[config.mk]
export PLATFORM = ihp-sg13g2
export DESIGN_NAME = weight_buffer_pp
export DESIGN_NICKNAME = d
export VERILOG_FILES = /design/src/rtl/weight_buffer_pp_pkg.sv /design/src/rtl/weight_buffer_pp_shift_bank.sv /design/src/rtl/weight_buffer_pp.sv
export SDC_FILE = /design/constraint.sdc
export NUM_CORES = 1
export LEC_CHECK = 0
export ABC_CLOCK_PERIOD_IN_PS = 1900
export BUFFER_PORTS_ARGS = -buffer_cell sg13g2_buf_2
export CAP_MARGIN = 20
export CORE_MARGIN = 20
export CORE_UTILIZATION = 47
export DETAILED_ROUTE_END_ITERATION = 12
export PLACE_DENSITY = 0.75
export SYNTH_ARGS = -nofsm -noshare
export SYNTH_HDL_FRONTEND = slang
export SYNTH_HIERARCHICAL = 1
export SYNTH_SLANG_ARGS = --single-unit
[constraint.sdc]
create_clock -name clk -period 1.9 [get_ports clk]
set_input_delay 0.57 -clock clk [delete_from_list [all_inputs] [get_ports clk]]
set_output_delay 0.57 -clock clk [all_outputs]
set_load 0.05 [all_outputs]
[src/rtl/weight_buffer_pp_pkg.sv]
// Shared definitions for the double-buffered FFT twiddle-weight store:
// state encoding plus the weight-set size and counter-width derivations.
package weight_buffer_pp_pkg;

    typedef enum logic [1:0] {
        S_IDLE = 2'd0,
        S_LOAD = 2'd1,
        S_FULL = 2'd2
    } wb_state_e;

    // Weight words per set for an FFT of size 2**npoint.
    function automatic int nword_f(input int npoint);
        return npoint * (32'sd1 <<< (npoint - 32'sd1));
    endfunction

    // Counter width able to hold 0..nword inclusive.
    function automatic int cw_f(input int nword);
        return $clog2(nword + 32'sd1);
    endfunction

endpackage

[src/rtl/weight_buffer_pp_shift_bank.sv]
// Shadow store: a DEPTH-slot shift register of WIDTH-bit words. New words
// enter slot 0, so the oldest word ends up in the top slot.
module weight_shift_bank #(
    parameter int WIDTH = 16,
    parameter int DEPTH = 12
)(
    input  logic                     clk,
    input  logic                     rst_n,
    input  logic                     shift_en_i,
    input  logic [WIDTH-1:0]         din_i,
    output logic [DEPTH*WIDTH-1:0]   bank_o
);

    logic [DEPTH*WIDTH-1:0] bank_q;

    // Shift one slot up on each enabled cycle.
    always_ff @(posedge clk or negedge rst_n) begin
        if (!rst_n) begin
            bank_q <= '0;
        end else if (shift_en_i) begin
            bank_q <= {bank_q[DEPTH*WIDTH-WIDTH-1:0], din_i};
        end else begin
            bank_q <= bank_q;
        end
    end

    assign bank_o = bank_q;

endmodule

[src/rtl/weight_buffer_pp.sv]
// Double-buffered twiddle-weight store: serial load into a shadow bank,
// explicit commit copies it into the parallel active bank.
module weight_buffer_pp
    import weight_buffer_pp_pkg::*;
#(
    parameter  int NPOINT = 3,
    parameter  int WIDTH  = 16,
    localparam int NWORD  = nword_f(NPOINT),
    localparam int CW     = cw_f(NWORD)
)(
    input  logic                     clk,
    input  logic                     rst_n,
    input  logic                     din_weight_valid,
    output logic                     din_weight_ready,
    input  logic [WIDTH-1:0]         din_weight_real,
    input  logic [WIDTH-1:0]         din_weight_imag,
    input  logic                     load_clear,
    input  logic                     commit,
    output logic [CW-1:0]            load_count,
    output logic                     load_full,
    output logic                     commit_err,
    output logic                     weight_valid,
    output logic [NWORD*WIDTH-1:0]   weight_real,
    output logic [NWORD*WIDTH-1:0]   weight_imag
);

    wb_state_e                state_q, state_d;
    logic [CW-1:0]            count_q, count_d;
    logic                     err_q, err_d;
    logic                     valid_q;
    logic [NWORD*WIDTH-1:0]   active_real_q, active_imag_q;
    logic [NWORD*WIDTH-1:0]   shadow_real_s, shadow_imag_s;
    logic                     ready_s;
    logic                     accept_s;
    logic                     shift_en_s;
    logic                     commit_ok_s;

    assign ready_s  = (state_q == S_LOAD);
    assign accept_s = din_weight_valid && ready_s;

    // Next-state decode; priority is load_clear, then commit, then accept.
    always_comb begin
        state_d     = state_q;
        count_d     = count_q;
        err_d       = 1'b0;
        shift_en_s  = 1'b0;
        commit_ok_s = 1'b0;
        case (state_q)
            S_IDLE: begin
                state_d = S_LOAD;
                err_d   = commit;
            end
            S_LOAD: begin
                if (load_clear) begin
                    count_d = '0;
                end else if (commit) begin
                    err_d = 1'b1;
                end else if (accept_s) begin
                    shift_en_s = 1'b1;
                    count_d    = count_q + CW'(1);
                    if (count_q == CW'(NWORD - 1)) begin
                        state_d = S_FULL;
                    end else begin
                        state_d = S_LOAD;
                    end
                end else begin
                    count_d = count_q;
                end
            end
            S_FULL: begin
                if (load_clear) begin
                    count_d = '0;
                    state_d = S_LOAD;
                end else if (commit) begin
                    commit_ok_s = 1'b1;
                    count_d     = '0;
                    state_d     = S_LOAD;
                end else begin
                    state_d = S_FULL;
                end
            end
            default: begin
                state_d = S_IDLE;
                count_d = '0;
            end
        endcase
    end

    // Control state, fill counter and the registered error pulse.
    always_ff @(posedge clk or negedge rst_n) begin
        if (!rst_n) begin
            state_q <= S_IDLE;
            count_q <= '0;
            err_q   <= 1'b0;
        end else begin
            state_q <= state_d;
            count_q <= count_d;
            err_q   <= err_d;
        end
    end

    // Active bank only moves on an accepted commit.
    always_ff @(posedge clk or negedge rst_n) begin
        if (!rst_n) begin
            active_real_q <= '0;
            active_imag_q <= '0;
            valid_q       <= 1'b0;
        end else if (commit_ok_s) begin
            active_real_q <= shadow_real_s;
            active_imag_q <= shadow_imag_s;
            valid_q       <= 1'b1;
        end else begin
            active_real_q <= active_real_q;
            active_imag_q <= active_imag_q;
            valid_q       <= valid_q;
        end
    end

    weight_shift_bank #(
        .WIDTH (WIDTH),
        .DEPTH (NWORD)
    ) u_shadow_real (
        .clk        (clk),
        .rst_n      (rst_n),
        .shift_en_i (shift_en_s),
        .din_i      (din_weight_real),
        .bank_o     (shadow_real_s)
    );

    weight_shift_bank #(
        .WIDTH (WIDTH),
        .DEPTH (NWORD)
    ) u_shadow_imag (
        .clk        (clk),
        .rst_n      (rst_n),
        .shift_en_i (shift_en_s),
        .din_i      (din_weight_imag),
        .bank_o     (shadow_imag_s)
    );

    assign din_weight_ready = ready_s;
    assign load_full        = (state_q == S_FULL);
    assign load_count       = count_q;
    assign commit_err       = err_q;
    assign weight_valid     = valid_q;
    assign weight_real      = active_real_q;
    assign weight_imag      = active_imag_q;

endmodule
[ihp-sg13g2_excerpts/config.mk]
# Excerpt of ihp-sg13g2/config.mk
# A value set with ?= is a default, which the design's own settings replace.
export DONT_USE_CELLS += \
sg13g2_lgcp_1 \
sg13g2_sighold \
sg13g2_slgcp_1 \
sg13g2_dfrbp_2
export IO_PLACER_V ?= Metal2
export IO_PLACER_H ?= Metal3
export MIN_ROUTING_LAYER    ?= Metal2
export MAX_ROUTING_LAYER    ?= Metal5
[ihp-sg13g2_excerpts/tech.lef]
# Excerpt of ihp-sg13g2/lef/sg13g2_tech.lef
LAYER Metal1
  TYPE ROUTING ;
  DIRECTION HORIZONTAL ;
  PITCH 0.42 ;
  WIDTH 0.16 ;
END Metal1
LAYER Metal2
  TYPE ROUTING ;
  DIRECTION VERTICAL ;
  PITCH 0.48 ;
  WIDTH 0.20 ;
END Metal2
LAYER Metal3
  TYPE ROUTING ;
  DIRECTION HORIZONTAL ;
  PITCH 0.42 ;
  WIDTH 0.20 ;
END Metal3
LAYER Metal4
  TYPE ROUTING ;
  DIRECTION VERTICAL ;
  PITCH 0.48 ;
  WIDTH 0.20 ;
END Metal4
LAYER Metal5
  TYPE ROUTING ;
  DIRECTION HORIZONTAL ;
  PITCH 0.42 ;
  WIDTH 0.20 ;
END Metal5
# Excerpt of ihp-sg13g2/lef/sg13g2_stdcell.lef
SITE CoreSite
  CLASS CORE ;
  SIZE 0.48 BY 3.78 ;
END CoreSite
[ihp-sg13g2_excerpts/setRC.tcl]
# Excerpt of ihp-sg13g2/setRC.tcl
# kohm/um and pF/um, for estimates until the routed wires are extracted.
set_layer_rc -layer Metal2 -resistance 2.53519E-03 -capacitance 1.69121E-04
set_layer_rc -layer Metal3 -resistance 1.54329E-03 -capacitance 1.82832E-04
set_layer_rc -layer Metal4 -resistance 6.31424E-04 -capacitance 1.66454E-04
set_layer_rc -layer Metal5 -resistance 6.84051E-04 -capacitance 8.57431E-05
set_wire_rc -signal -resistance 2.07259E-03 -capacitance 1.73072E-04
set_wire_rc -clock -resistance 2.48603E-03 -capacitance 1.44812E-04
[ihp-sg13g2_excerpts/cells.lib]
/* Excerpt of the cell library that the flow read, with its values unchanged. It holds, for a
   selection of cell families, the type with the most total area after synthesis (run 1). Some cells
   of the worst setup path after synthesis (run 1) are included. Some of that path's arcs have their
   delay table, with only the index points near the path's slews and loads. Where several tables fit
   an arc's edges, the slowest sets its delay; tables that set no delay on this path are left out.
   Further tables are examples, with their first few index points only. Everything else is left out.
   */
/* ihp-sg13g2/lib/sg13g2_stdcell_typ_1p20V_25C.lib */
library (sg13g2_stdcell_typ_1p20V_25C) {
  delay_model : table_lookup;
  capacitive_load_unit (1,pf);
  leakage_power_unit : "1pW";
  time_unit : "1ns";
  voltage_unit : "1V";
  nom_temperature : 25;
  nom_voltage : 1.2;
  operating_conditions (sg13g2_stdcell_typ_1p20V_25C) {
    process : 1;
    temperature : 25;
    voltage : 1.2;
  }
  power_lut_template (POWER_7x7ds1) {
    variable_1 : input_transition_time;
    variable_2 : total_output_net_capacitance;
  }
  lu_table_template (TIMING_DELAY_7x7ds1) {
    variable_1 : input_net_transition;
    variable_2 : total_output_net_capacitance;
  }
  power_lut_template (passive_POWER_7x1ds1) {
    variable_1 : input_transition_time;
  }
  cell (sg13g2_a21oi_1) {
    area : 9.072;
    cell_leakage_power : 114.477;
    pin (Y) {
      direction : "output";
      function : "!((A1*A2)+B1)";
      max_capacitance : 0.3;
    }
    pin (A1) {
      direction : "input";
      capacitance : 0.00301392;
      rise_capacitance : 0.00298592;
      fall_capacitance : 0.00304192;
    }
    pin (A2) {
      direction : "input";
      capacitance : 0.00304949;
      rise_capacitance : 0.00309582;
      fall_capacitance : 0.00300316;
    }
    pin (B1) {
      direction : "input";
      capacitance : 0.00287829;
      rise_capacitance : 0.0029488;
      fall_capacitance : 0.00280779;
    }
  }
  cell (sg13g2_and3_1) {
    area : 12.7008;
    pin (X) {
      direction : "output";
      function : "(A*B*C)";
      max_capacitance : 0.3;
      timing () {
        related_pin : "C";
        timing_sense : positive_unate;
        timing_type : combinational;
        cell_rise (TIMING_DELAY_7x7ds1) {
          index_1 ("0.0966, 0.174");
          index_2 ("0.001, 0.0234, 0.039");
          values ( \
            "0.132, 0.208011, 0.252019", \
            "0.152779, 0.230248, 0.274508" \
          );
        }
      }
    }
    pin (A) {
      direction : "input";
      capacitance : 0.00253572;
      rise_capacitance : 0.0025286;
      fall_capacitance : 0.00254283;
    }
    pin (B) {
      direction : "input";
      capacitance : 0.00251441;
      rise_capacitance : 0.00255653;
      fall_capacitance : 0.00247229;
    }
    pin (C) {
      direction : "input";
      capacitance : 0.00252248;
      rise_capacitance : 0.00257661;
      fall_capacitance : 0.00246835;
    }
  }
  cell (sg13g2_buf_16) {
    area : 45.36;
    cell_leakage_power : 1385.39;
    pin (X) {
      direction : "output";
      function : "A";
      max_capacitance : 4.8;
      timing () {
        related_pin : "A";
        timing_sense : positive_unate;
        timing_type : combinational;
        cell_rise (TIMING_DELAY_7x7ds1) {
          index_1 ("0.0186, 0.0966, 0.174, 0.3294");
          index_2 ("0.001, 0.3744");
          values ( \
            "0.0559696, 0.129942", \
            "0.09361, 0.168776", \
            "0.118026, 0.195208", \
            "0.153532, 0.234971" \
          );
        }
      }
    }
    pin (A) {
      direction : "input";
      capacitance : 0.0170499;
      rise_capacitance : 0.0173358;
      fall_capacitance : 0.016764;
    }
  }
  cell (sg13g2_dfrbpq_1) {
    area : 48.9888;
    cell_leakage_power : 510.516;
    pin (Q) {
      direction : "output";
      function : "IQ";
      max_capacitance : 0.3;
    }
    pin (CLK) {
      direction : "input";
      capacitance : 0.00276968;
      rise_capacitance : 0.00296935;
      fall_capacitance : 0.00253673;
      internal_power () {
        rise_power (passive_POWER_7x1ds1) {
          index_1 ("0.0186, 0.0966, 0.174");
          values ( \
            "0.0110468, 0.0106605, 0.0106869" \
          );
        }
      }
    }
    pin (D) {
      direction : "input";
      capacitance : 0.00141962;
      rise_capacitance : 0.00140953;
      fall_capacitance : 0.00142972;
    }
    pin (RESET_B) {
      direction : "input";
      capacitance : 0.00508666;
      rise_capacitance : 0.00509659;
      fall_capacitance : 0.00507838;
    }
    ff (IQ,IQN) {
      clear : "RESET_B'";
      clocked_on : "CLK";
      next_state : "D";
    }
  }
  cell (sg13g2_mux2_1) {
    area : 18.144;
    cell_leakage_power : 246.339;
    pin (X) {
      direction : "output";
      function : "(!S*A0)+(S*A1)";
      max_capacitance : 0.3;
      timing () {
        related_pin : "S";
        timing_sense : negative_unate;
        timing_type : combinational;
        when : "(A0 * !A1)";
        cell_fall (TIMING_DELAY_7x7ds1) {
          index_1 ("0.0186, 0.0966, 0.174");
          index_2 ("0.001, 0.0234, 0.039");
          values ( \
            "0.138607, 0.204684, 0.240811", \
            "0.171992, 0.237997, 0.274246", \
            "0.193266, 0.259153, 0.295551" \
          );
        }
      }
      internal_power () {
        related_pin : "S";
        rise_power (POWER_7x7ds1) {
          index_1 ("0.0186, 0.0966");
          index_2 ("0.001, 0.0234, 0.039");
          values ( \
            "0.00907677, 0.00945737, 0.00948487", \
            "0.00898543, 0.00934673, 0.00940513" \
          );
        }
      }
    }
    pin (A0) {
      direction : "input";
      capacitance : 0.00278055;
      rise_capacitance : 0.00282301;
      fall_capacitance : 0.00273808;
    }
    pin (A1) {
      direction : "input";
      capacitance : 0.00288461;
      rise_capacitance : 0.0029269;
      fall_capacitance : 0.00284232;
    }
    pin (S) {
      direction : "input";
      capacitance : 0.00505031;
      rise_capacitance : 0.00509659;
      fall_capacitance : 0.00500403;
    }
  }
  cell (sg13g2_nor2_1) {
    area : 7.2576;
    cell_leakage_power : 82.9235;
    pin (Y) {
      direction : "output";
      function : "!(A+B)";
      max_capacitance : 0.3;
      timing () {
        related_pin : "A";
        timing_sense : negative_unate;
        timing_type : combinational;
        cell_rise (TIMING_DELAY_7x7ds1) {
          index_1 ("0.0186, 0.0966");
          index_2 ("0.001, 0.0234");
          values ( \
            "0.0419479, 0.172917", \
            "0.0656106, 0.20404" \
          );
        }
      }
    }
    pin (A) {
      direction : "input";
      capacitance : 0.00304068;
      rise_capacitance : 0.00301218;
      fall_capacitance : 0.00306918;
    }
    pin (B) {
      direction : "input";
      capacitance : 0.00291906;
      rise_capacitance : 0.00299277;
      fall_capacitance : 0.00284534;
    }
  }
}
* Word level (Yosys, flattened, before mapping)
Index checks and enable logic that the tools add are counted.
** Cells by class
- Equality and inequality tests :: 9
- Reduce and logical (&&, ||, !) cells :: 4
- Div/mod/pow operators :: 0
- Multiplexer cells :: 21
- Shift-type cells :: 0
- Bitwise operators :: 1
- Add/sub/neg operators :: 1
- Magnitude comparators :: 0
- Multipliers :: 0
** Operators with widths (number)
- two-way mux 4 bit :: 5
- two-way mux 2 bit :: 6
- one-hot mux 4 bit (3 select lines) :: 1
- two-way mux 1 bit :: 7
- inequality test 3 bit (second input constant) :: 2
- one-hot mux 2 bit (3 select lines) :: 1
- adder 4 x 1 -> 4 bit (second input constant) :: 1
- equality test 4 bit (second input constant) :: 1
- inequality test 2 bit (second input constant) :: 2
- AND reduction 4 bit :: 1
- inequality test 3 x 2 -> 1 bit (second input constant) :: 1
- AND reduction 3 bit :: 1
- equality test 2 x 1 -> 1 bit (second input constant) :: 1
- equality test 2 bit (second input constant) :: 1
- zero test 2 bit :: 1
- inequality test 2 x 1 -> 1 bit (second input constant) :: 1
- one-hot mux 1 bit (2 select lines) :: 1
- logical AND 1 bit :: 1
- NOT 1 bit :: 1
** Word-level totals
- Bits in latches :: 0
- Word-level logic and storage cells :: 44
- Memory bits (read-only) :: 0
- Input port bits :: 37
- Register bits :: 776
- Memories :: 0
- Bits in writable memories :: 0
- Output and inout bits :: 392

* Logic depth before layout (Yosys ltp)
Gate-level depths: netlist (run 1).
- Depth after elaboration :: 6
- Mapped depth :: 9
- Depth with buffers taken out :: 5

* Hierarchy
The synthesis (run 1) kept the hierarchy.
** By module, submodules not included
- weight_buffer_pp :: instances 1, seq. area each 19203.6 µm², area each 28496.9 µm², cells an instance 863
- weight_shift_bank :: instances 2, seq. area each 9405.8 µm², area each 13865.6 µm², cells an instance 406

* Worst setup path after synthesis (run 1)
No wires, ideal clock.
- Path type :: input to register
- Start :: in load_clear
- End :: reg u_shadow_imag.bank_q[100] (netlist: u_shadow_imag/bank_o[100])
- Required time :: 1.778 ns
- Path buffers :: 5
- Arrival time :: 1.460 ns
- Stages on the path :: 8
- Setup slack :: 0.319 ns
- Setup time :: 0.122 ns
- Cell sequence :: buf_2 -> nor2_1 -> and3_1 -> buf_2 -> buf_16 -> buf_16 -> buf_16 -> mux2_1
** Between the ends
- Word-level cells in the longest chain between the ends :: 2
** Ends and longest elaborated chain
- from (decl) :: RTL line weight_buffer_pp.sv:17 : input logic load_clear,
- two-way mux 1 bit :: RTL line weight_buffer_pp.sv:54 : if (load_clear) begin
- two-way mux 1 bit :: RTL line weight_buffer_pp.sv:48 : case (state_q)
- named net shift_en_s :: RTL line weight_buffer_pp.sv:35 : logic shift_en_s;
- to (signal assigned) :: RTL line weight_buffer_pp_shift_bank.sv:21 : bank_q <= {bank_q[DEPTH*WIDTH-WIDTH-1:0], din_i};
- to (signal assigned) :: RTL line weight_buffer_pp_shift_bank.sv:23 : bank_q <= bank_q;
- to (decl) :: RTL line weight_buffer_pp_shift_bank.sv:14 : logic [DEPTH*WIDTH-1:0] bank_q;
The timed path passes the listed nets, and every way through them passes these cells.
A chain may end at the register's enable or synchronous reset.

* Worst setup path after layout (run 1)
- Start :: in load_clear
- End :: reg u_shadow_imag.bank_q[99] (netlist: u_shadow_imag/bank_o[99])
** Between the ends
- Word-level cells in the longest chain between the ends :: 2
** Ends and longest elaborated chain (RTL line)
- two-way mux 1 bit :: weight_buffer_pp.sv:54
- two-way mux 1 bit :: weight_buffer_pp.sv:48
Every way passes these cells.

* The excerpt's cells in the synthesized netlist (run 1)
** Cells by type
- dfrbpq_1 :: number 776, total area 38015.3 µm²
- mux2_1 :: number 768, total area 13934.6 µm²
- buf_16 :: number 83, total area 3764.9 µm²
- a21oi_1 :: number 7, total area 63.5 µm²
- nor2_1 :: number 4, total area 29.0 µm²
- and3_1 :: number 1, total area 12.7 µm²
- types not in the excerpt (18) :: number 36, total area 408.2 µm²
- total :: number 1675, total area 56228.2 µm²

* Cell delays on the worst setup path before layout (run 1)
No wires, ideal clock.
** Launch
- Path type :: input to register
- Arrival at the input port :: 0.5700 ns
** Arc by arc
- buf_2 :: timing arc A->X, transitions fall->fall, input slew 0.0000 ns, load 0.0255 pF, arc delay 0.0852 ns, output arrival 0.6552 ns
- nor2_1 :: timing arc A->Y, transitions fall->rise, input slew 0.0508 ns, load 0.0107 pF, arc delay 0.1099 ns, output arrival 0.7651 ns
- and3_1 :: timing arc C->X, transitions rise->rise, input slew 0.1077 ns, load 0.0027 pF, arc delay 0.1406 ns, output arrival 0.9057 ns
- buf_2 :: timing arc A->X, transitions rise->rise, input slew 0.0330 ns, load 0.0435 pF, arc delay 0.1282 ns, output arrival 1.0339 ns
- buf_16 :: timing arc A->X, transitions rise->rise, input slew 0.0977 ns, load 0.0434 pF, arc delay 0.1025 ns, output arrival 1.1364 ns
- buf_16 :: timing arc A->X, transitions rise->rise, input slew 0.0282 ns, load 0.1734 pF, arc delay 0.0948 ns, output arrival 1.2313 ns
- buf_16 :: timing arc A->X, transitions rise->rise, input slew 0.0567 ns, load 0.0510 pF, arc delay 0.0843 ns, output arrival 1.3156 ns
- mux2_1 :: timing arc S->X, transitions rise->fall, input slew 0.0282 ns, load 0.0014 pF, arc delay 0.1440 ns, output arrival 1.4596 ns
** End of the path
- Arrival time :: 1.4596 ns
- Required time :: 1.7782 ns
- Setup slack :: 0.3186 ns

==> flow_summary.json, run 1 <==
{
  "rsz0062_at_grt": "false",
  "start_util_pct": 47.8,
  "wl_per_cell_um": 39.4,
  "diodes": 0,
  "drtPass1Iterations": 4,
  "ys_ff_latch": 776,
  "critPathMaxStageDelay_ns": 0.21,
  "yosysWarningCount": 5,
  "track_usage_pct": 8.26,
  "synth_area_mm2": 0.0562,
  "maxSlewViolCount": 0,
  "tritoncts": "done",
  "dp_hpwl_um": 74500,
  "maxCapViolations": 0,
  "layout-drive-gt1-share_pct": 28.3,
  "taps": 0,
  "wl_metal3_um": 44400,
  "drtIter0Drc": 507,
  "fin_skew_ns": 0.0525,
  "crit_buf_inv": 6,
  "grt_pass1_wl_um": 143000,
  "gp_congestion": 0.571,
  "fp.dieW_um": 386,
  "wl_metal2_um": 51900,
  "post-route-period-util_pct": 83.9,
  "row_count": 90,
  "nFillCells": 5431,
  "clock_path_buffers": 3,
  "holdBufCountCts": 0,
  "viasPerCell": 6.39,
  "status": "complete, but fails checks",
  "ios": 429,
  "fin_tns_setup_ns": 0,
  "core_area_mm2": 0.118,
  "io_buffers": 428,
  "violations": "fanout limit",
  "finalSetupViolations": 0,
  "design_area_mm2": 0.0654,
  "cp-end-kind": "flip-flop",
  "synthDistinctLibCells": 24,
  "syn2layout_area_growth_pct": 16.3,
  "cp_max_fo": 8,
  "peakVddDrop_mv": 7.87,
  "clk_pin_slew_worst_paths_ns": 0.02,
  "grt_max_degree": 17,
  "mostFrequentLayoutCell": "dfrbpq_1",
  "vias": 15700,
  "htreeDepth": 4,
  "synthCells": 1675,
  "min_period_ns": 1.59,
  "numCtsBuffers": 114,
  "p_per_area_mw_per_mm2": 669,
  "overflow": 0,
  "root_buffer": "buf_16",
  "most-common-layout-cells": "776 x dfrbpq_1, 768 x mux2_1, 501 x buf_2, 178 x buf_1, 133 x buf_16",
  "worst-setup-path-type": "input port to flip-flop",
  "drc": 0,
  "nNetsFinal": 2476,
  "worst_pin_slew_ns": 0.258,
  "clk_latency_ns": 0.38,
  "min_path_type": "flip-flop to flip-flop",
  "synth.avg_cell_area_um2": 33.6,
  "die_area_mm2": 0.149,
  "startpoint_type": "input port",
  "crit_family": "buffers and inverters",
  "cp.required_ns": 2.15,
  "first_global_vias": 17700,
  "antenna_found_initial": 0,
  "timing.slew.headroom_pct": 89.7,
  "syn-num-nets": 1712,
  "dieHeight_um": 386,
  "yosysSeqAreaShare_pct": 67.6,
  "wirelength_um": 96500,
  "metal4_length_um": 301,
  "seq_area_mm2": 0.0380,
  "multi_input_area_mm2": 0.0143,
  "fmax_mhz": 627,
  "cp_slowest_cell": "buf_2",
  "postCtsSetupBuffers": 0,
  "place_area_mm2": 0.0595,
  "p_leak_uw": 3.87,
  "drtAntennaViolNets": 0,
  "path_cells": "buf_2, nor2_1, and3_1, buf_8, buf_16, buf_8, buf_1, buf_2, mux2_1",
  "timing.final.hold_violations": 0,
  "cts_resized": 0,
  "clock_sink_count": 776,
  "drv_fanout": 1,
  "arrival_ns": 1.85
}
-- logic make-up (layout without fill, tap and decap cells) --
kind of cell           Yosys count  in the layout  share of synthesized area (%)
DFF                            776            776                           67.6
muxes                          768            768                           24.8
buffers and inverters           96            873                           7.01
and+or+nand+nor                 22             22                          0.368
AOI/OAI and AO/OA               13             13                          0.235
-- state kept, by name, summed over array words and instances (netlist names) --
name	count
u_shadow_imag/bank_o	192
load_count	4
weight_real	192
weight_imag	192
commit_err	1
state_q	2
u_shadow_real/bank_o	192
weight_valid	1
-- final timing paths --
path	slack [ns]	to	cells after the start	startpoint
min in group asynchronous	0.48	u_shadow_imag/bank_o[13]	2	rst_n
hold reg to reg	0.29	u_shadow_real/bank_o[71]	1	u_shadow_real/bank_o[55]
max in group asynchronous	0.77	weight_real[125]	5	rst_n
setup / recovery	0.31	u_shadow_imag/bank_o[99]	9	load_clear
hold / removal	0.29	u_shadow_real/bank_o[71]	1	u_shadow_real/bank_o[55]
setup reg to reg	0.33	u_shadow_imag/bank_o[99]	9	state_q[1]
-- through the flow --
step	hold slack (ns)	total power (µW)	cells	util (%)	worst slack, ns
6_report	0.288	43800	2452	55.6	0.306
5_1_grt	0.0688	45000	2452	55.6	0.0747
4_1_cts	0.308	44000	2452	55.6	0.258
3_5_place_dp	0.299	29400	2323	50.6	-0.101
3_3_place_gp	0.296	29300	2314	50.6	0.121
2_1_floorplan	0.293	28200	1675	-	0.319
-- area by class of cell --
cell class                      instances  share of cell area [%]
Timing Repair Buffer                  740                    11.1
Multi-Input combinational cell        803                    21.8
Inverter                                4                  0.0361
Sequential cell                       776                    58.1
Clock buffer                          129                    8.95
-- synth_stat cells --
cell type	count	area [µm²]
a21o_1	3	38.1
a21oi_1	7	63.5
a22oi_1	2	21.7
and2_2	1	10.9
and3_1	1	12.7
buf_1	2	14.5
buf_16	83	3760
buf_2	2	18.1
buf_8	5	118
dfrbpq_1	776	38000
inv_1	3	16.3
inv_2	1	7.26
mux2_1	768	13900
nand2_1	2	14.5
nand2b_1	3	27.2
nand3_1	1	9.07
nand3b_1	2	25.4
nor2_1	4	29.0
nor2b_1	3	27.2
nor2b_2	1	12.7
nor3_1	2	18.1
nor4_1	1	10.9
o21ai_1	1	9.07
or2_1	1	9.07
-- routing by layer --
metal	GRT usage (%)	part of all wire, %
Metal5	0	0
Metal4	0	0.31
Metal3	13.8	46
Metal2	19.8	54
-- power by group --
part           switching, µW  total, µW  internal, µW
Sequential              1580      27200         25600
Clock                   4730      14600          9830
Combinational            627       2000          1370
Total                   6930      43800         36800
Power figures use the tool's default switching activity.
==> inputs of run 2 (changes only) <==
Settings changed: ABC_AREA set to 1, ABC_CLOCK_PERIOD_IN_PS 1900 to 1280, PLACE_DENSITY 0.75 to 0.77.
Clock period 1.9 ns to 1.28 ns, I/O delays scaled along.
==> run 2 against run 1 <==
The flow finishes with violations (fanout limit, setup timing). Core utilization is 3.6 points higher. Combinational power is 51% higher. Design area is 16% higher. Sequential cell count stayed put. Register-to-register slack worse by 0.46 ns. Total power is 41% higher. Worst setup slack worse by 0.44 ns. Largest cell class unchanged. First-iteration DRC count is 72% higher.
==> flow_summary.json, run 2 <==
{
  "switchingPower_uw": 10100,
  "yosysSeqAreaShare_pct": 62.1,
  "dp.cells": 3229,
  "clock_sink_count": 776,
  "cp.required_ns": 1.52,
  "yosysTopAreaCell": "dfrbpq_1",
  "worst_pin_slew_ns": 0.255,
  "row_count": 94,
  "drc": 0,
  "synth-main-ff-cell": "dfrbpq_1",
  "layout-drive-gt1-share_pct": 50.3,
  "synth.most_common_cell": "dfrbpq_1",
  "ios": 429,
  "swShare_pct": 16.4,
  "vias": 20200,
  "place_area_mm2": 0.0660,
  "cp-end-kind": "flip-flop",
  "grt_max_degree": 17,
  "startpoint_type": "flip-flop",
  "fmax_mhz": 710,
  "viasPerCell": 5.95,
  "grt_pass1_wl_um": 166000,
  "syn-num-nets": 2531,
  "diodes": 0,
  "synthCells": 2494,
  "fin_cells": 3386,
  "mostFrequentLayoutCell": "nand2_2",
  "worst-setup-path-type": "flip-flop to flip-flop",
  "timing.slew.headroom_pct": 89.8,
  "p_seq_share_pct": 59.9,
  "dieHeight_um": 401,
  "cp_slowest_cell": "dfrbpq_2",
  "root_buffer": "buf_16",
  "min_period_ns": 1.41,
  "fin_skew_ns": 0.0109,
  "drv_fanout": 1,
  "fin_tns_setup_ns": -19.76,
  "p_clk_share_pct": 35.2,
  "cp_max_fo": 8,
  "first_global_vias": 21600,
  "crit_family": "buffers and inverters",
  "clk_latency_ns": 0.36,
  "nNetsFinal": 3410,
  "ys_top_cells_by_count": "776 x dfrbpq_1, 721 x nand2_2, 447 x nand2_1",
  "clk_pin_slew_worst_paths_ns": 0.03,
  "synth.avg_cell_area_um2": 24.6,
  "finalSetupViolations": 375,
  "p_per_area_mw_per_mm2": 816,
  "syn2layout_area_growth_pct": 23.8,
  "gp_congestion": 0.569,
  "wl_per_cell_um": 34.2,
  "io_buffers": 428,
  "drtAntennaViolNets": 0,
  "peakVddDrop_mv": 16.3,
  "arrival_ns": 1.65,
  "p_int_uw": 51700,
  "start_util_pct": 47.8,
  "critPathMaxStageDelay_ns": 0.20,
  "violations": "fanout limit, setup timing",
  "track_usage_pct": 8.87,
  "antenna_found_initial": 0,
  "path_cells": "buf_2, nor2_2, buf_2, nand3_1, buf_2, buf_8, buf_16, buf_16, buf_16, buf_1, mux2_1",
  "rsz0062_at_grt": "true",
  "ys_ff_latch": 776,
  "synth_area_leaders": "dfrbpq_1 62%, nand2_2 13%, mux2_1 11%",
  "drtPass1Iterations": 5,
  "most-common-layout-cells": "793 x nand2_2, 762 x dfrbpq_1, 440 x buf_2, 384 x mux2_1, 375 x nand2_1",
  "maxCapViolations": 0,
  "overflow": 0,
  "design_area_mm2": 0.0758,
  "status": "complete, but fails checks",
  "yosysTopAreaCellShare_pct": 62.1,
  "wirelength_um": 116000,
  "timing.final.hold_violations": 0,
  "tritoncts": "done",
  "numCtsBuffers": 114,
  "taps": 0,
  "maxSlewViolCount": 0,
  "min_path_type": "input port to flip-flop",
  "dp_hpwl_um": 86100,
  "holdBufCountCts": 0,
  "core_area_mm2": 0.128,
  "utilization_pct": 59.2,
  "fp.dieW_um": 401,
  "p_total_uw": 61900,
  "synthDistinctLibCells": 18,
  "crit_buf_inv": 8,
  "p_leak_uw": 4.09,
  "post-route-period-util_pct": 110,
  "worst_slack_ns": -0.129,
  "clock_path_buffers": 3,
  "synth_area_mm2": 0.0612,
  "die_area_mm2": 0.161,
  "yosysWarningCount": 5,
  "pwr-share-comb_pct": 4.9,
  "htreeDepth": 4,
  "drtIter0Drc": 872
}
## run 2: changes by cell type after synthesis, sizes merged, moves of 3 or more
cell / before / now
buf: 92 / 129
a21oi: 7 / 4
nand3: 1 / 4
nand2: 2 / 1168
nor2: 4 / 7
mux2: 768 / 384
inv: 4 / 11
a21o: 3 / 0
## run 2: power by group through the flow
stage	Sequential, µW	Combinational (µW)	Clock [µW]
global route	37200	3300	22800
CTS	37000	2730	21900
global placement	37300	2580	0
finish	37000	3020	21800
floorplan	36700	1910	0
detailed placement	37300	2680	0
## run 2: final timing paths
path,slack [ns],endpoint,cells after the start,startpoint
min in group asynchronous,0.34,u_shadow_real/bank_o[32],2,rst_n
min,0.20,u_shadow_real/bank_o[11],3,din_weight_real[11]
min reg2reg,0.28,u_shadow_imag/bank_o[182],2,u_shadow_imag/bank_o[182]
max,-0.13,weight_real[53],11,state_q[0]
max in group asynchronous,0.26,weight_real[61],6,rst_n
max reg2reg,-0.13,weight_real[53],11,state_q[0]
## run 2: per-stage QoR
step	worst slack, ns	hold slack, ns
after detailed placement	-0.410	0.276
after global routing	-0.189	0.0533
after floorplan	0.0190	0.265
after CTS	-0.0232	0.101
after global placement	-0.259	0.274
final	-0.129	0.202
## run 2: area by class of cell
class	instances	area, µm²
sequential	776	38000
multi-input combinational	1578	18600
clock buffer	129	5850
fill	5782	52200
inverter	11	122
timing repair buffer	892	13300
## run 2: repair_timing
action                                 4_1_cts  5_1_grt
pin swaps                                    2        5
endpoints found under the hold margin        0        0
setup endpoints to repair                  192      294
setup buffers                                3       25
cloned                                       0        0
gates resized for setup                     19      438
## run 2: metal layers
layer | GRT usage, % | up-vias | wire (µm)
Metal1 | - | 10500 | -
Metal3 | 14.2 | 220 | 49600
Metal2 | 22.0 | 9467 | 65200
Metal5 | 0 | - | 3
Metal4 | 0.00523 | 2 | 1150
## run 2: worst register-to-register path: cells and delay by family (launching register included)
family | cells | stage delay, ns
buf+inv | 8 | 0.73
simple gates | 2 | 0.23
flops | 1 | 0.20
mux | 1 | 0.13
## run 2: cells by family (layout without fill, tap and decap cells)
logic type,after synthesis,count (layout),synth area share (%)
muxes,384,384,11.4
DFF,776,776,62.1
and+or+nand+nor,1187,1187,18.4
buffers and inverters,140,1032,8.07
AOI/OAI and AO/OA,7,7,0.104
==> inputs of run 3 (changes only) <==
Settings changed: BUFFER_PORTS_ARGS -buffer_cell sg13g2_buf_2 to unset, DONT_BUFFER_PORTS set to 1, GPL_TIMING_DRIVEN set to 0, PLACE_DENSITY 0.77 to 0.73, REMOVE_ABC_BUFFERS set to 1.
==> run 3 against run 2 <==
Clock power about the same. The run still ends with fanout limit, setup timing unresolved. Combinational power up 9.3%. Worst hold slack worse by 0.076 ns. Largest cell class unchanged. Design area down 2.6%. Maximum frequency down 9.5%. Core utilization down 1.5 points. Cell count down 13%.
==> flow_summary.json, run 3 (same netlist as run 2, synthesis figures left out) <==
{
  "path_cells": "buf_1, nor2_2, nand3_1, buf_8, buf_16, buf_16, buf_16, buf_16, buf_16, buf_16, mux2_1",
  "core_area_mm2": 0.128,
  "p_int_uw": 51900,
  "p_leak_uw": 4.21,
  "drc": 0,
  "nNetsFinal": 2978,
  "violations": "fanout limit, setup timing",
  "track_usage_pct": 8.91,
  "clk_latency_ns": 0.35,
  "taps": 0,
  "fmax_mhz": 642,
  "fin_cells": 2954,
  "p_seq_share_pct": 59.4,
  "min_period_ns": 1.56,
  "dp.cells": 2569,
  "viasPerCell": 6.65,
  "maxSlewViolCount": 0,
  "clk_pin_slew_worst_paths_ns": 0.03,
  "min_path_type": "input port to asynchronous set/reset pin",
  "row_count": 94,
  "maxCapViolations": 0,
  "tritoncts": "done",
  "cp-endpoint": "weight_real[16]",
  "drtIter0Drc": 1069,
  "fin_tns_setup_ns": -130.59,
  "overflow": 0,
  "peakVddDrop_mv": 15.6,
  "r2r_slack_ns": -0.28,
  "mostFrequentLayoutCell": "nand2_2",
  "startpoint_type": "flip-flop",
  "cp-end-kind": "flip-flop",
  "swShare_pct": 16.2,
  "dieHeight_um": 401,
  "drtPass1Iterations": 4,
  "holdWs_ns": 0.126,
  "r2r_end": "weight_real[16]",
  "die_area_mm2": 0.161,
  "arrival_ns": 1.78,
  "first_global_vias": 19800,
  "numCtsBuffers": 114,
  "wirelength_um": 120000,
  "drv_fanout": 1,
  "most-common-layout-cells": "863 x nand2_2, 774 x dfrbpq_1, 384 x mux2_1, 305 x nand2_1, 289 x buf_16",
  "gp_congestion": 0.528,
  "ios": 429,
  "layout-drive-gt1-share_pct": 44.1,
  "start_util_pct": 47.8,
  "drtAntennaViolNets": 0,
  "rsz0062_at_grt": "true",
  "dp_hpwl_um": 76200,
  "syn2layout_area_growth_pct": 20.6,
  "p_per_area_mw_per_mm2": 839,
  "htreeDepth": 4,
  "vias": 19600,
  "timing.slew.headroom_pct": 86.2,
  "root_buffer": "buf_16",
  "cp_max_fo": 8,
  "post-route-period-util_pct": 122,
  "switchingPower_uw": 10100,
  "finalSetupViolations": 765,
  "holdBufCountCts": 0,
  "worst_pin_slew_ns": 0.347,
  "pwr-share-comb_pct": 5.3,
  "worst_slack_ns": -0.277,
  "fin_skew_ns": 0.0115,
  "p_clk_share_pct": 35.3,
  "diodes": 0,
  "fp.dieW_um": 401,
  "status": "complete, but fails checks",
  "cp_slowest_cell": "nor2_2",
  "clock_sink_count": 776,
  "io_buffers": 0,
  "grt_max_degree": 215,
  "rr_worst_depth": 11,
  "wl_per_cell_um": 40.6,
  "cp.required_ns": 1.50,
  "worst-setup-path-type": "flip-flop to flip-flop",
  "critPathMostFrequentCell": "buf_16",
  "cp-startpoint": "state_q[0]",
  "clock_path_buffers": 3,
  "grt_pass1_wl_um": 165000,
  "critPathMaxStageDelay_ns": 0.24,
  "timing.final.hold_violations": 0,
  "worst_r2r_startpoint": "state_q[0]",
  "antenna_found_initial": 0
}
-- run 3: what timing repair did --
| item | 4_1_cts | 5_1_grt |
|---|---|---|
| setup endpoints to repair | 1444 | 1305 |
| pin swaps | 32 | 24 |
| gates cloned | 3 | 0 |
| gates resized for setup | 791 | 211 |
| setup buffers | 78 | 70 |
-- run 3: power by group through the flow --
stage / logic, µW / registers (µW) / clock network [µW]
global placement: 2140 / 37000 / 0
global route: 3590 / 37000 / 22900
floorplan: 1750 / 36700 / 0
detailed placement: 2250 / 37100 / 0
CTS: 3020 / 36800 / 22000
finish: 3300 / 36800 / 21900
-- run 3: per-stage QoR --
step	worst slack [ns]	total power, µW	util, %	area, µm²
finish	-0.277	62000	57.7	73900
floorplan	-12.24	38400	-	56400
global placement	-18.50	39100	44.1	56400
CTS	-0.242	61800	55.4	71000
global route	-0.340	63400	57.7	73900
detailed placement	-2.17	39300	45.2	57900
-- run 3: area by class of cell --
cell class	count	area (µm²)
Clock buffer	129	5850
Multi-Input combinational cell	1578	18800
Inverter	11	122
Timing Repair Buffer	460	11100
Sequential cell	776	38000
Fill cell	5756	54200
-- run 3: worst max-delay path, delay by kind of cell, from the launching register on --
| kind | cells | cell delay, ns |
|---|---|---|
| muxes | 1 | 0.14 |
| and+or+nand+nor | 2 | 0.42 |
| buffers and inverters | 8 | 0.68 |
| DFF | 1 | 0.19 |
-- run 3: per-layer routing --
layer | wire length (µm) | global-route usage (%)
Metal5 | 10 | 0
Metal3 | 47800 | 12.9
Metal4 | 4390 | 0.536
Metal2 | 67700 | 23.2
-- run 3: how the worst min path moves through the flow --
stage | to | cells after the start
after detailed placement | u_shadow_real/bank_o[183] | 2
after global routing | u_shadow_real/bank_o[161] | 0
after floorplan | u_shadow_imag/bank_o[189] | 2
after CTS | u_shadow_real/bank_o[161] | 0
final | u_shadow_real/bank_o[161] | 0
after global placement | u_shadow_imag/bank_o[183] | 2
